[src/rtl/encoder_8_3_queued.sv]
// rtl/encoder_8_3_queued.sv - 8-to-3 priority request encoder with pending store and valid/ready output
module encoder_8_3_queued (
  input  logic       clk,
  input  logic       rst,
  input  logic [7:0] insig,
  output logic [2:0] outsig,
  output logic       out_valid,
  input  logic       out_ready,
  output logic [7:0] pending,
  output logic       ovf,
  input  logic       ovf_clr
);

  typedef enum logic {EMPTY, FULL} state_t;

  state_t     state, state_next;
  logic [7:0] cand;
  logic [7:0] win_onehot;
  logic [7:0] pending_next;
  logic [2:0] win;
  logic [2:0] outsig_next;
  logic       free;
  logic       load;
  logic       ovf_next;

  always_comb begin
    cand = pending | insig;
    free = (state == EMPTY) | out_ready;
    load = free & (|cand);
  end

  // Ascending scan: the last set bit seen is the highest, so it wins.
  always_comb begin
    win = 3'd0;
    for (int i = 0; i < 8; i++) begin
      if (cand[i]) win = 3'(i);
    end
    win_onehot = 8'b0000_0001 << win;
  end

  always_comb begin
    state_next   = state;
    outsig_next  = outsig;
    pending_next = cand;
    if (load) begin
      state_next   = FULL;
      outsig_next  = win;
      pending_next = cand & ~win_onehot;
    end else if ((state == FULL) && out_ready) begin
      state_next = EMPTY;
    end
  end

  // A fresh collision beats a clear issued in the same cycle.
  always_comb begin
    ovf_next = ovf;
    if (|(insig & pending)) ovf_next = 1'b1;
    else if (ovf_clr)       ovf_next = 1'b0;
  end

  always_ff @(posedge clk) begin
    if (rst) begin
      state   <= EMPTY;
      outsig  <= 3'd0;
      pending <= 8'h00;
      ovf     <= 1'b0;
    end else begin
      state   <= state_next;
      outsig  <= outsig_next;
      pending <= pending_next;
      ovf     <= ovf_next;
    end
  end

  assign out_valid = (state == FULL);

endmodule

[config.mk]
export PLATFORM = ihp-sg13g2
export DESIGN_NAME = encoder_8_3_queued
export DESIGN_NICKNAME = d
export VERILOG_FILES = /design/src/rtl/encoder_8_3_queued.sv
export SDC_FILE = /design/constraint.sdc
export NUM_CORES = 1
export LEC_CHECK = 0
export ABC_CLOCK_PERIOD_IN_PS = 1100
export BUFFER_PORTS_ARGS = -buffer_cell sg13g2_buf_1
export CORE_MARGIN = 22
export CORE_UTILIZATION = 30
export CTS_CLUSTER_SIZE = 6
export DETAILED_ROUTE_END_ITERATION = 8
export SKIP_LAST_GASP = 1
export SYNTH_ARGS = -nofsm -noshare
export SYNTH_HDL_FRONTEND = slang
export SYNTH_SLANG_ARGS = --single-unit
[constraint.sdc]
create_clock -name clk -period 1.1 [get_ports clk]
set_input_delay 0.055 -clock clk [delete_from_list [all_inputs] [get_ports clk]]
set_output_delay 0.055 -clock clk [all_outputs]
set_load 0.05 [all_outputs]
Word level (Yosys, flattened, before mapping) --
Index checks and enable logic that the tools add are counted.
Word-level totals: flip-flop bits (word level) 13, bits in latches 0, RAM bits 0, ROM bits 0, bits of input ports 12, output and inout port bits 13, word-level logic and storage cells 29, memories kept 0
Operators by class: $add $sub $neg 0, multipliers 0, div/mod/pow operators 0, order comparisons 0, equality and inequality tests 0, shift operators 1, multiplexer cells 12, bitwise gates (word level) 7, reductions and logical operators 5
Operators with widths (count):
- $mux W3 | 6
- $and A8 B8 Y8 | 2
- $reduce_or A8 Y1 | 2
- $mux W8 | 1
- $not A8 Y8 | 1
- $or A8 B8 Y8 | 1
- $shl A1 B3 Y8 const A | 1
- $mux W1 | 5
- $reduce_bool A2 Y1 | 2
- $and A1 B1 Y1 | 1
- $logic_and A1 B1 Y1 | 1
- $not A1 Y1 | 1
- $or A1 B1 Y1 | 1

Logic depth before layout (Yosys ltp) --
Gate-level depths: netlist of the first run.
depth in word-level cells 12, mapped depth 5

Worst setup path before layout of the first run --
OpenSTA, ideal clock, no wires.
path kind register -> register, start point register pending[7], end point register outsig[0], data arrival time 1.013 ns, setup slack -0.032 ns, cell stages (with the launch flop) 5, clock period less this slack 1.132 ns, path through dfrbpq_1 nor4_2 nand4_1 and3_1 a21o_1
On the way: cells in the longest elaborated chain, start to end 3
RTL lines:
- start: declaration | RTL line 9 | output logic [7:0] pending,
- start signal: assignment | RTL line 70 | pending <= pending_next;
- $or A8 B8 Y8 (*) | RTL line 27 | cand = pending | insig;
- $reduce_or A8 Y1 | RTL line 29 | load = free & (|cand);
- $and A1 B1 Y1 | RTL line 29
- end signal: assignment | RTL line 69 | outsig <= outsig_next;
- end: declaration | RTL line 6 | output logic [2:0] outsig,
Every way passes the cells marked *; elsewhere a longest branch is shown, timed or not. A chain may end at the register's enable or synchronous reset.

Final worst setup path of the first run --
start point register pending[3], end point register outsig[2]
On the way: cells in the longest elaborated chain, start to end 6
RTL lines:
- $or A8 B8 Y8 (*) | RTL line 27
- $mux W3 (5 in series) | RTL line 36 | if (cand[i]) win = 3'(i);
Marks and branches as above.

==> results.py, run 1 <==
metrics = {
    "status": {
        "outcome": "finished clean",
    },
    "placement": {
        "place_hpwl_mm": 2.380,
        "dp.cells": 118,
        "dpl_cell_area_um2": 1580,
        "routabilityCongestion": 0.4934,
        "portBuffers": 24,
    },
    "timing": {
        "hold_viol": 0,
        "relSlewSlack": 0.9055,
        "max_freq_ghz": 0.9823,
        "period_needed_ps": 1018,
        "drv_fanout": 0,
        "finalSetupViolCount": 0,
        "final.setup_skew_ps": 8.943,
        "rsz0062_at_grt": "no",
        "tightest_slew_ps": 237.0,
        "drv_slew": 0,
        "hold_ws_ps": 118.9,
        "post-route-period-util": 0.9254,
        "setup-tns-final_ps": 0,
    },
    "setup_path": {
        "cp_top_family": "simple AND/OR/NAND/NOR gates",
        "cp.required_ps": 1160,
        "crit_chain": "nor4_2 > nand4_1 > buf_2 > buf_1 > a21oi_1 > nor3_1",
        "reg2reg_slack_ps": 80,
        "cp.arrival_ps": 1080,
        "crit_path_end_kind": "flip-flop",
        "cpPeakStageDelay_ps": 230,
        "worstSetupPathType": "flip-flop to flip-flop",
        "worst-path-buf-inv": 2,
        "crit_path_start_kind": "flip-flop",
        "critPathMaxFanout": 5,
        "crit_slowest_cell": "dfrbpq_2",
    },
    "global_routing": {
        "antenna_found_initial": 0,
        "grt_pass1_vias": 726,
        "grt_max_degree": 9,
        "grt.overflow.total": 0,
        "grt_usage": 0.03597,
        "grt_pass1_wl_mm": 4.766,
    },
    "final_layout": {
        "area_delta_synth_final_pct": 27.90,
        "final_area_um2": 1622,
        "num-nets-final": 136,
        "fill_cells": 287,
        "final_cells": 123,
        "diodes": 0,
        "drive_above_1_share": 0.09756,
    },
    "synth": {
        "ys_warn_count": 1,
        "yosys.area.top_type": "dfrbpq_1",
        "synth_seq_cells": 13,
        "synth_cells": 76,
        "syn-cell-area_um2": 1268,
        "ys_seq_area_frac": 0.5022,
        "yosysUniqueCellTypes": 22,
        "avgSynthCellArea_um2": 16.69,
        "yosys.area.top_type_share": 0.5022,
        "synth_common_cells": "a21oi_1, dfrbpq_1, nor2_1, or2_1, nor3_1",
        "synthFlopType": "dfrbpq_1",
        "yosys-top-cells-area": "dfrbpq_1, a21oi_1, nor4_2",
    },
    "drt": {
        "postRouteAntennaNets": 0,
        "wl_metal2_mm": 1.580,
        "vias": 704,
        "metal4WireLength_um": 77,
        "wirelength_mm": 2.843,
        "dr.pass1.iters": 4,
        "avgRoutedWirePerCell_um": 23.11,
        "drcViolationCount": 0,
        "viasPerCell": 5.724,
        "drtIter0Drc": 82,
        "wl_metal3_mm": 1.185,
    },
    "clock_tree": {
        "tritoncts": "done",
        "htree_levels": 1,
        "clkSlewWorstSetupHoldPaths_ps": 80,
        "clock_sinks": 13,
        "clockBufferDepth": 2,
        "cts-root-buf": "buf_2",
        "worstSkewPairLatency_ps": 180,
        "cts-buffers-inserted": 3,
        "ctsResizeCount": 0,
    },
    "floorplanning": {
        "rows": 17,
        "core_area_um2": 4164,
        "dieArea_um2": 11890,
        "die_y_um": 109.0,
        "io_pins": 25,
        "die_width_um": 109.0,
        "initial_core_util": 0.3046,
        "tap_cells": 0,
    },
    "power_and_ir_drop": {
        "p_total_uw": 1016,
        "p_per_area_nw_per_um2": 626.1,
        "peakVddDrop_mv": 3.609,
        "power_leakage_uw": 0.1589,
    },
    "worst_hold_path": {
        "hp-class": "input pin to flip-flop",
    },
    "flow_run": {
        "drv_cap": 0,
    },
}
placed cells by master (no fill, tap or decap), drive strengths merged, types with 3 or more instances in the layout:
cell type   n
buf        35
a21oi      13
tiehi      13
dfrbpq     13
nor2        6
or2         6
nor3        5
nor4        5
nand2       4
a22oi       3
and3        3
inv         3
o21ai       3
final timing paths:
kind / startpoint / end / cells after the start
setup reg to reg: pending[3]$_SDFF_PP0_ / outsig[2]$_SDFFE_PP0P_ / 6
setup / recovery: pending[3]$_SDFF_PP0_ / outsig[2]$_SDFFE_PP0P_ / 6
hold reg to reg: outsig[1]$_SDFFE_PP0P_ / outsig[1]$_SDFFE_PP0P_ / 2
hold / removal: rst / pending[5]$_SDFF_PP0_ / 2
final cells by class:
| type | instances | area, um^2 | area share |
|---|---|---|---|
| flip-flops and latches | 13 | 644.1 | 0.3971 |
| clock inverters | 1 | 5.443 | 0.003356 |
| clock buffers | 3 | 27.22 | 0.01678 |
| repair buffers | 32 | 234.1 | 0.1443 |
| inverters | 2 | 10.89 | 0.006711 |
| tie cells | 13 | 94.35 | 0.05817 |
| multi-input cells | 59 | 606.0 | 0.3736 |
logic make-up after synthesis:
family | share of synthesized area
flops | 0.5022
compound gates | 0.1716
buf+inv | 0.01431
simple gates | 0.3062
other cells | 0.005723
routing by layer:
metal,vias to the layer above,GRT usage,share of wire
Metal1,369,-,-
Metal2,316,0.09972,0.56
Metal3,19,0.05086,0.42
Metal4,0,0,0.027
Metal5,-,0,0
stage by stage:
| stage | setup slack, ps | util |
|---|---|---|
| final | 82.03 | 0.3895 |
| after global routing | 20.72 | 0.3895 |
| after CTS | 56.16 | 0.3874 |
| after detailed placement | 102.8 | 0.3795 |
| after global placement | 113.9 | 0.3795 |
| after floorplan | 15.25 | - |
flip-flops by register name (all words and copies together) (netlist names):
register   flops
out_valid      1
outsig         3
ovf            1
pending        8
report_power, final:
| group | internal (uW) | switching [uW] |
|---|---|---|
| Combinational | 51.5 | 123 |
| Clock | 57.8 | 101 |
| Sequential | 668 | 14.7 |
| Total | 777 | 238 |
timing repair:
item	4_1_cts	5_1_grt
setup buffers	0	1
hold buffers	0	0
setup endpoints to repair	0	2
Power figures use the tool's default switching activity.
==> run 2, diff against run 1 <==
--- a/config.mk
+++ b/config.mk
@@ -11,6 +11,7 @@
 export CORE_UTILIZATION = 30
 export CTS_CLUSTER_SIZE = 6
 export DETAILED_ROUTE_END_ITERATION = 8
+export RECOVER_POWER = 50
 export SKIP_LAST_GASP = 1
 export SYNTH_ARGS = -nofsm -noshare
 export SYNTH_HDL_FRONTEND = slang
==> run 2 against run 1 <==
  * Sequential share of layout area is 0.20 points lower
  * Largest power group unchanged
  * Maximum frequency hardly changed
  * Utilization is 0.13 points lower
  * Register-to-register slack hardly changed
  * Flip-flop and latch count stayed put
  * Critical path type unchanged
  * Wire length hardly changed
  * Highest routed layer unchanged
  * Total power is 0.23% lower
==> results.py, run 2 (same netlist as run 1, synthesis figures left out) <==
metrics = {
    "power_and_ir_drop": {
        "swShare": 0.2354,
        "seqPwrFrac": 0.671,
        "clockPowerShare": 0.157,
        "intPower_uw": 774.6,
        "p_total_uw": 1013,
        "p_per_area_nw_per_um2": 626.8,
        "peakVddDrop_mv": 3.400,
        "p_switching_uw": 238.5,
        "combPwrFrac": 0.172,
        "power_leakage_uw": 0.1587,
    },
    "worst_hold_path": {
        "hp-class": "input pin to flip-flop",
    },
    "global_routing": {
        "grt_usage": 0.03597,
        "grt_pass1_vias": 726,
        "antenna_found_initial": 0,
        "grt_pass1_wl_mm": 4.766,
        "grt.overflow.total": 0,
        "grt_max_degree": 9,
    },
    "clock_tree": {
        "worstSkewPairLatency_ps": 180,
        "cts-root-buf": "buf_2",
        "clkSlewWorstSetupHoldPaths_ps": 80,
        "clock_sinks": 13,
        "clockBufferDepth": 2,
        "htree_levels": 1,
        "tritoncts": "done",
        "cts-buffers-inserted": 3,
        "hold_buffers": 0,
    },
    "drt": {
        "viasPerCell": 5.724,
        "wl_metal3_mm": 1.187,
        "dr.pass1.iters": 4,
        "drcViolationCount": 0,
        "drtIter0Drc": 81,
        "metal4WireLength_um": 76,
        "postRouteAntennaNets": 0,
        "wirelength_mm": 2.844,
        "wl_metal2_mm": 1.580,
        "vias": 704,
        "avgRoutedWirePerCell_um": 23.12,
        "routed.top_layer": "Metal4",
    },
    "floorplanning": {
        "tap_cells": 0,
        "core_area_um2": 4164,
        "dieArea_um2": 11890,
        "io_pins": 25,
        "die_width_um": 109.0,
        "die_y_um": 109.0,
        "initial_core_util": 0.3046,
        "rows": 17,
    },
    "flow_run": {
        "drv_cap": 0,
    },
    "timing": {
        "max_freq_ghz": 0.9825,
        "post-route-period-util": 0.9253,
        "final.setup_skew_ps": 8.829,
        "relSlewSlack": 0.9055,
        "hold_viol": 0,
        "drv_fanout": 0,
        "finalSetupViolCount": 0,
        "rsz0062_at_grt": "no",
        "tightest_slew_ps": 237.0,
        "drv_slew": 0,
        "period_needed_ps": 1018,
        "setup-tns-final_ps": 0,
    },
    "final_layout": {
        "final_common_cell": "buf_1",
        "largest_reg_flops": 8,
        "multiInputGateArea_um2": 606.0,
        "ff_latch_area_um2": 638.7,
        "fill_cells": 289,
        "most-common-layout-cells": "buf_1, a21oi_1, tiehi, dfrbpq_1",
        "largest-register": "pending",
        "area_delta_synth_final_pct": 27.47,
        "drive_above_1_share": 0.07317,
        "num-nets-final": 136,
        "biggestRegsByFlops": "pending x8, outsig x3",
        "diodes": 0,
    },
    "setup_path": {
        "crit_path_start_kind": "flip-flop",
        "cp.required_ps": 1160,
        "cp.arrival_ps": 1080,
        "worstSetupPathType": "flip-flop to flip-flop",
        "crit_path_end_kind": "flip-flop",
        "critPathMaxFanout": 5,
    },
    "placement": {
        "place_hpwl_mm": 2.380,
        "routabilityCongestion": 0.4934,
        "portBuffers": 24,
    },
    "status": {
        "outcome": "finished clean",
    },
}
-- run 2: cell count changes in the layout (fill, tap and decap cells not counted) --
cell      previous run  this run
dfrbpq_1             9        12
dfrbpq_2             4         1
-- run 2: worst paths after layout --
| check | startpoint | end | slack [ps] | cells past startpoint |
|---|---|---|---|---|
| min reg2reg | outsig[1]$_SDFFE_PP0P_ | outsig[1]$_SDFFE_PP0P_ | 300 | 2 |
| max | pending[3]$_SDFF_PP0_ | outsig[2]$_SDFFE_PP0P_ | 80 | 6 |
| max reg2reg | pending[3]$_SDFF_PP0_ | outsig[2]$_SDFFE_PP0P_ | 80 | 6 |
| min | rst | pending[5]$_SDFF_PP0_ | 120 | 2 |
-- run 2: stage by stage --
step | worst slack (ps) | hold slack (ps) | cells | instance area [um^2] | util
6_report | 82.20 | 119.7 | 123 | 1617 | 0.3882
5_1_grt | 20.91 | 141.7 | 123 | 1617 | 0.3882
3_5_place_dp | 102.8 | 281.3 | 118 | 1580 | 0.3795
3_3_place_gp | 113.9 | 281.3 | 118 | 1580 | 0.3795
4_1_cts | 56.16 | 104.7 | 122 | 1613 | 0.3874
2_1_floorplan | 15.25 | 193.6 | 88 | 1363 | -
-- run 2: per-layer routing --
| layer | global-route usage | vias up |
|---|---|---|
| Metal1 | - | 369 |
| Metal2 | 0.09972 | 316 |
| Metal3 | 0.05086 | 19 |
| Metal4 | 0 | 0 |
| Metal5 | 0 | - |
-- run 2: power groups by stage --
| stage | combinational [uW] | sequential [uW] | clock, uW |
|---|---|---|---|
| finish | 174 | 680 | 159 |
| detailed placement | 174 | 696 | 0 |
| CTS | 175 | 682 | 168 |
| global placement | 174 | 695 | 0 |
| floorplan | 61.1 | 751 | 0 |
| global route | 192 | 681 | 181 |
-- run 2: critical path, cell delays in order, from the launching register on --
cell	delay, ps
dfrbpq_2	230
nor4_2	190
nand4_1	150
buf_2	120
buf_1	90
a21oi_1	90
nor3_1	40
-- run 2: final cells by class --
type | count | share of cell area
clock buffer | 3 | 0.01684
clock inverter | 1 | 0.003367
inverter | 2 | 0.006734
multi-input combinational | 59 | 0.3749
sequential | 13 | 0.3951
tie | 13 | 0.05836
timing repair buffer | 32 | 0.1448
-- run 2: timing repair --
item	in CTS	in global routing
endpoints found under the setup margin	0	2
setup buffers	0	1
gates resized for setup	0	0
==> run 3, diff against run 2 <==
--- a/config.mk
+++ b/config.mk
@@ -11,6 +11,7 @@
 export CORE_UTILIZATION = 30
 export CTS_CLUSTER_SIZE = 6
 export DETAILED_ROUTE_END_ITERATION = 8
+export PLACE_DENSITY = 0.47
 export RECOVER_POWER = 50
 export SKIP_LAST_GASP = 1
 export SYNTH_ARGS = -nofsm -noshare
==> run 3 against run 2 <==
  * Cell count shrank 3.3%
  * Worst setup slack lost 9.9 ps
  * Via count shrank 7.2%
  * Clock-buffer cell count is the same
  * Largest cell class unchanged
  * Largest power group unchanged
  * Flip-flop and latch count is the same
  * Wire length grew 1.2%
==> results.py, run 3 (same netlist as run 1, synthesis figures left out) <==
metrics = {
    "status": {
        "outcome": "finished clean",
    },
    "clock_tree": {
        "clock_sinks": 13,
        "hold_buffers": 0,
        "clockBufferDepth": 2,
        "htree_levels": 1,
        "postCtsSetupBuffers": 0,
        "worstSkewPairLatency_ps": 180,
        "clkSlewWorstSetupHoldPaths_ps": 80,
        "cts-root-buf": "buf_2",
        "cts-buffers-inserted": 3,
        "tritoncts": "done",
    },
    "timing": {
        "final.setup.worst_slack_ps": 72.31,
        "drv_fanout": 0,
        "hold_viol": 0,
        "final.setup_skew_ps": 9.040,
        "max_freq_ghz": 0.9731,
        "setup-tns-final_ps": 0,
        "relSlewSlack": 0.9085,
        "rsz0062_at_grt": "no",
        "drv_slew": 0,
        "finalSetupViolCount": 0,
        "period_needed_ps": 1028,
        "tightest_slew_ps": 229.4,
        "post-route-period-util": 0.9343,
    },
    "final_layout": {
        "biggestRegsByFlops": "pending x8, outsig x3",
        "diodes": 0,
        "largest-register": "pending",
        "final_common_cell": "buf_1",
        "drive_above_1_share": 0.09244,
        "num-nets-final": 132,
        "largest_reg_flops": 8,
        "most-common-layout-cells": "buf_1, a21oi_1, tiehi, dfrbpq_1",
        "final_cells": 119,
        "area_delta_synth_final_pct": 25.47,
    },
    "placement": {
        "place_hpwl_mm": 2.481,
        "dp.cells": 115,
        "portBuffers": 24,
        "post-place-ws_ps": 97.62,
        "routabilityCongestion": 0.5386,
    },
    "power_and_ir_drop": {
        "power_leakage_uw": 0.1596,
        "p_total_uw": 1010,
        "seqPwrFrac": 0.679,
        "clockPowerShare": 0.155,
        "combPwrFrac": 0.166,
        "intPower_uw": 775.2,
        "p_per_area_nw_per_um2": 634.4,
        "p_switching_uw": 234.1,
        "peakVddDrop_mv": 3.474,
        "swShare": 0.2319,
    },
    "global_routing": {
        "grt.overflow.total": 0,
        "antenna_found_initial": 0,
        "grt_pass1_vias": 700,
        "grt_pass1_wl_mm": 4.492,
        "grt_max_degree": 8,
        "grt_usage": 0.03476,
    },
    "floorplanning": {
        "initial_core_util": 0.3046,
        "rows": 17,
        "core_area_um2": 4164,
        "io_pins": 25,
        "die_width_um": 109.0,
        "tap_cells": 0,
        "die_y_um": 109.0,
        "dieArea_um2": 11890,
    },
    "drt": {
        "postRouteAntennaNets": 0,
        "avgRoutedWirePerCell_um": 24.18,
        "drcViolationCount": 0,
        "dr.pass1.iters": 4,
        "vias": 653,
        "wirelength_mm": 2.877,
        "viasPerCell": 5.487,
        "drtIter0Drc": 32,
    },
    "setup_path": {
        "cp.arrival_ps": 1100,
        "crit_slowest_cell": "dfrbpq_2",
        "reg2reg_depth": 5,
        "crit_chain": "nor4_2 > nand4_1 > buf_1 > a21oi_1 > a21o_1",
        "cp_top_family": "simple AND/OR/NAND/NOR gates",
        "critPathMaxFanout": 4,
        "worstSetupPathType": "flip-flop to flip-flop",
        "cp_num_cells": 5,
        "cpPeakStageDelay_ps": 220,
        "worst-path-buf-inv": 1,
        "crit_path_end_kind": "flip-flop",
        "crit_path_start_kind": "flip-flop",
        "critPathLaunch": "pending[7]$_SDFF_PP0_",
        "r2r_start": "pending[7]$_SDFF_PP0_",
        "cp.required_ps": 1170,
    },
    "worst_hold_path": {
        "worstHoldStart": "rst",
        "min_path_cells": 2,
        "hp-class": "input pin to flip-flop",
    },
    "flow_run": {
        "drv_cap": 0,
    },
}
## run 3: changes by cell type in the layout (fill, tap and decap cells not counted)
cell      before  now
buf_1         31   28
buf_2          4    3
dfrbpq_1      12    9
dfrbpq_2       1    4
## run 3: worst register-to-register path: stages (launching register included)
cell and delay (ps):
dfrbpq_2 220, nor4_2 200, nand4_1 200, buf_1 140, a21oi_1 90, a21o_1 70
## run 3: stage by stage
| step | hold WS, ps | cell area [um^2] | utilization |
|---|---|---|---|
| floorplan | 193.6 | 1363 | - |
| global route | 62.05 | 1591 | 0.3821 |
| finish | 70.44 | 1591 | 0.3821 |
| detailed placement | 273.4 | 1559 | 0.3743 |
| CTS | 65.68 | 1591 | 0.3821 |
| global placement | 269.3 | 1559 | 0.3743 |
## run 3: power by group through the flow
stage	clock (uW)	combinational (uW)	sequential (uW)
after floorplan	0	61.1	751
after global placement	0	170	698
after detailed placement	0	169	699
after CTS	169	170	685
after global routing	181	185	687
final	157	168	685
## run 3: cell type report
| type | instances | area [um^2] |
|---|---|---|
| tie | 13 | 94.35 |
| fill | 295 | 2573 |
| timing repair buffer | 28 | 203.2 |
| clock inverter | 1 | 5.443 |
| sequential | 13 | 644.1 |
| inverter | 2 | 10.89 |
| clock buffer | 3 | 27.22 |
| multi-input combinational | 59 | 606.0 |
## run 3: worst paths after layout
path | to | slack [ps]
max reg2reg | outsig[0]$_SDFFE_PP0P_ | 70
min reg2reg | outsig[1]$_SDFFE_PP0P_ | 300
max | outsig[0]$_SDFFE_PP0P_ | 70
min | outsig[1]$_SDFFE_PP0P_ | 70
## run 3: what timing repair did
action                     CTS  global route
hold endpoints to repair     0             0
setup endpoints to repair    0             1
gates resized for setup      0             0
## run 3: layer usage
metal   global-route usage  wire (um)  up-vias
Metal1                   -          -      361
Metal2             0.08962       1579      286
Metal3             0.05413       1258        6
Metal4                   0         39        0
Metal5                   0          0        -
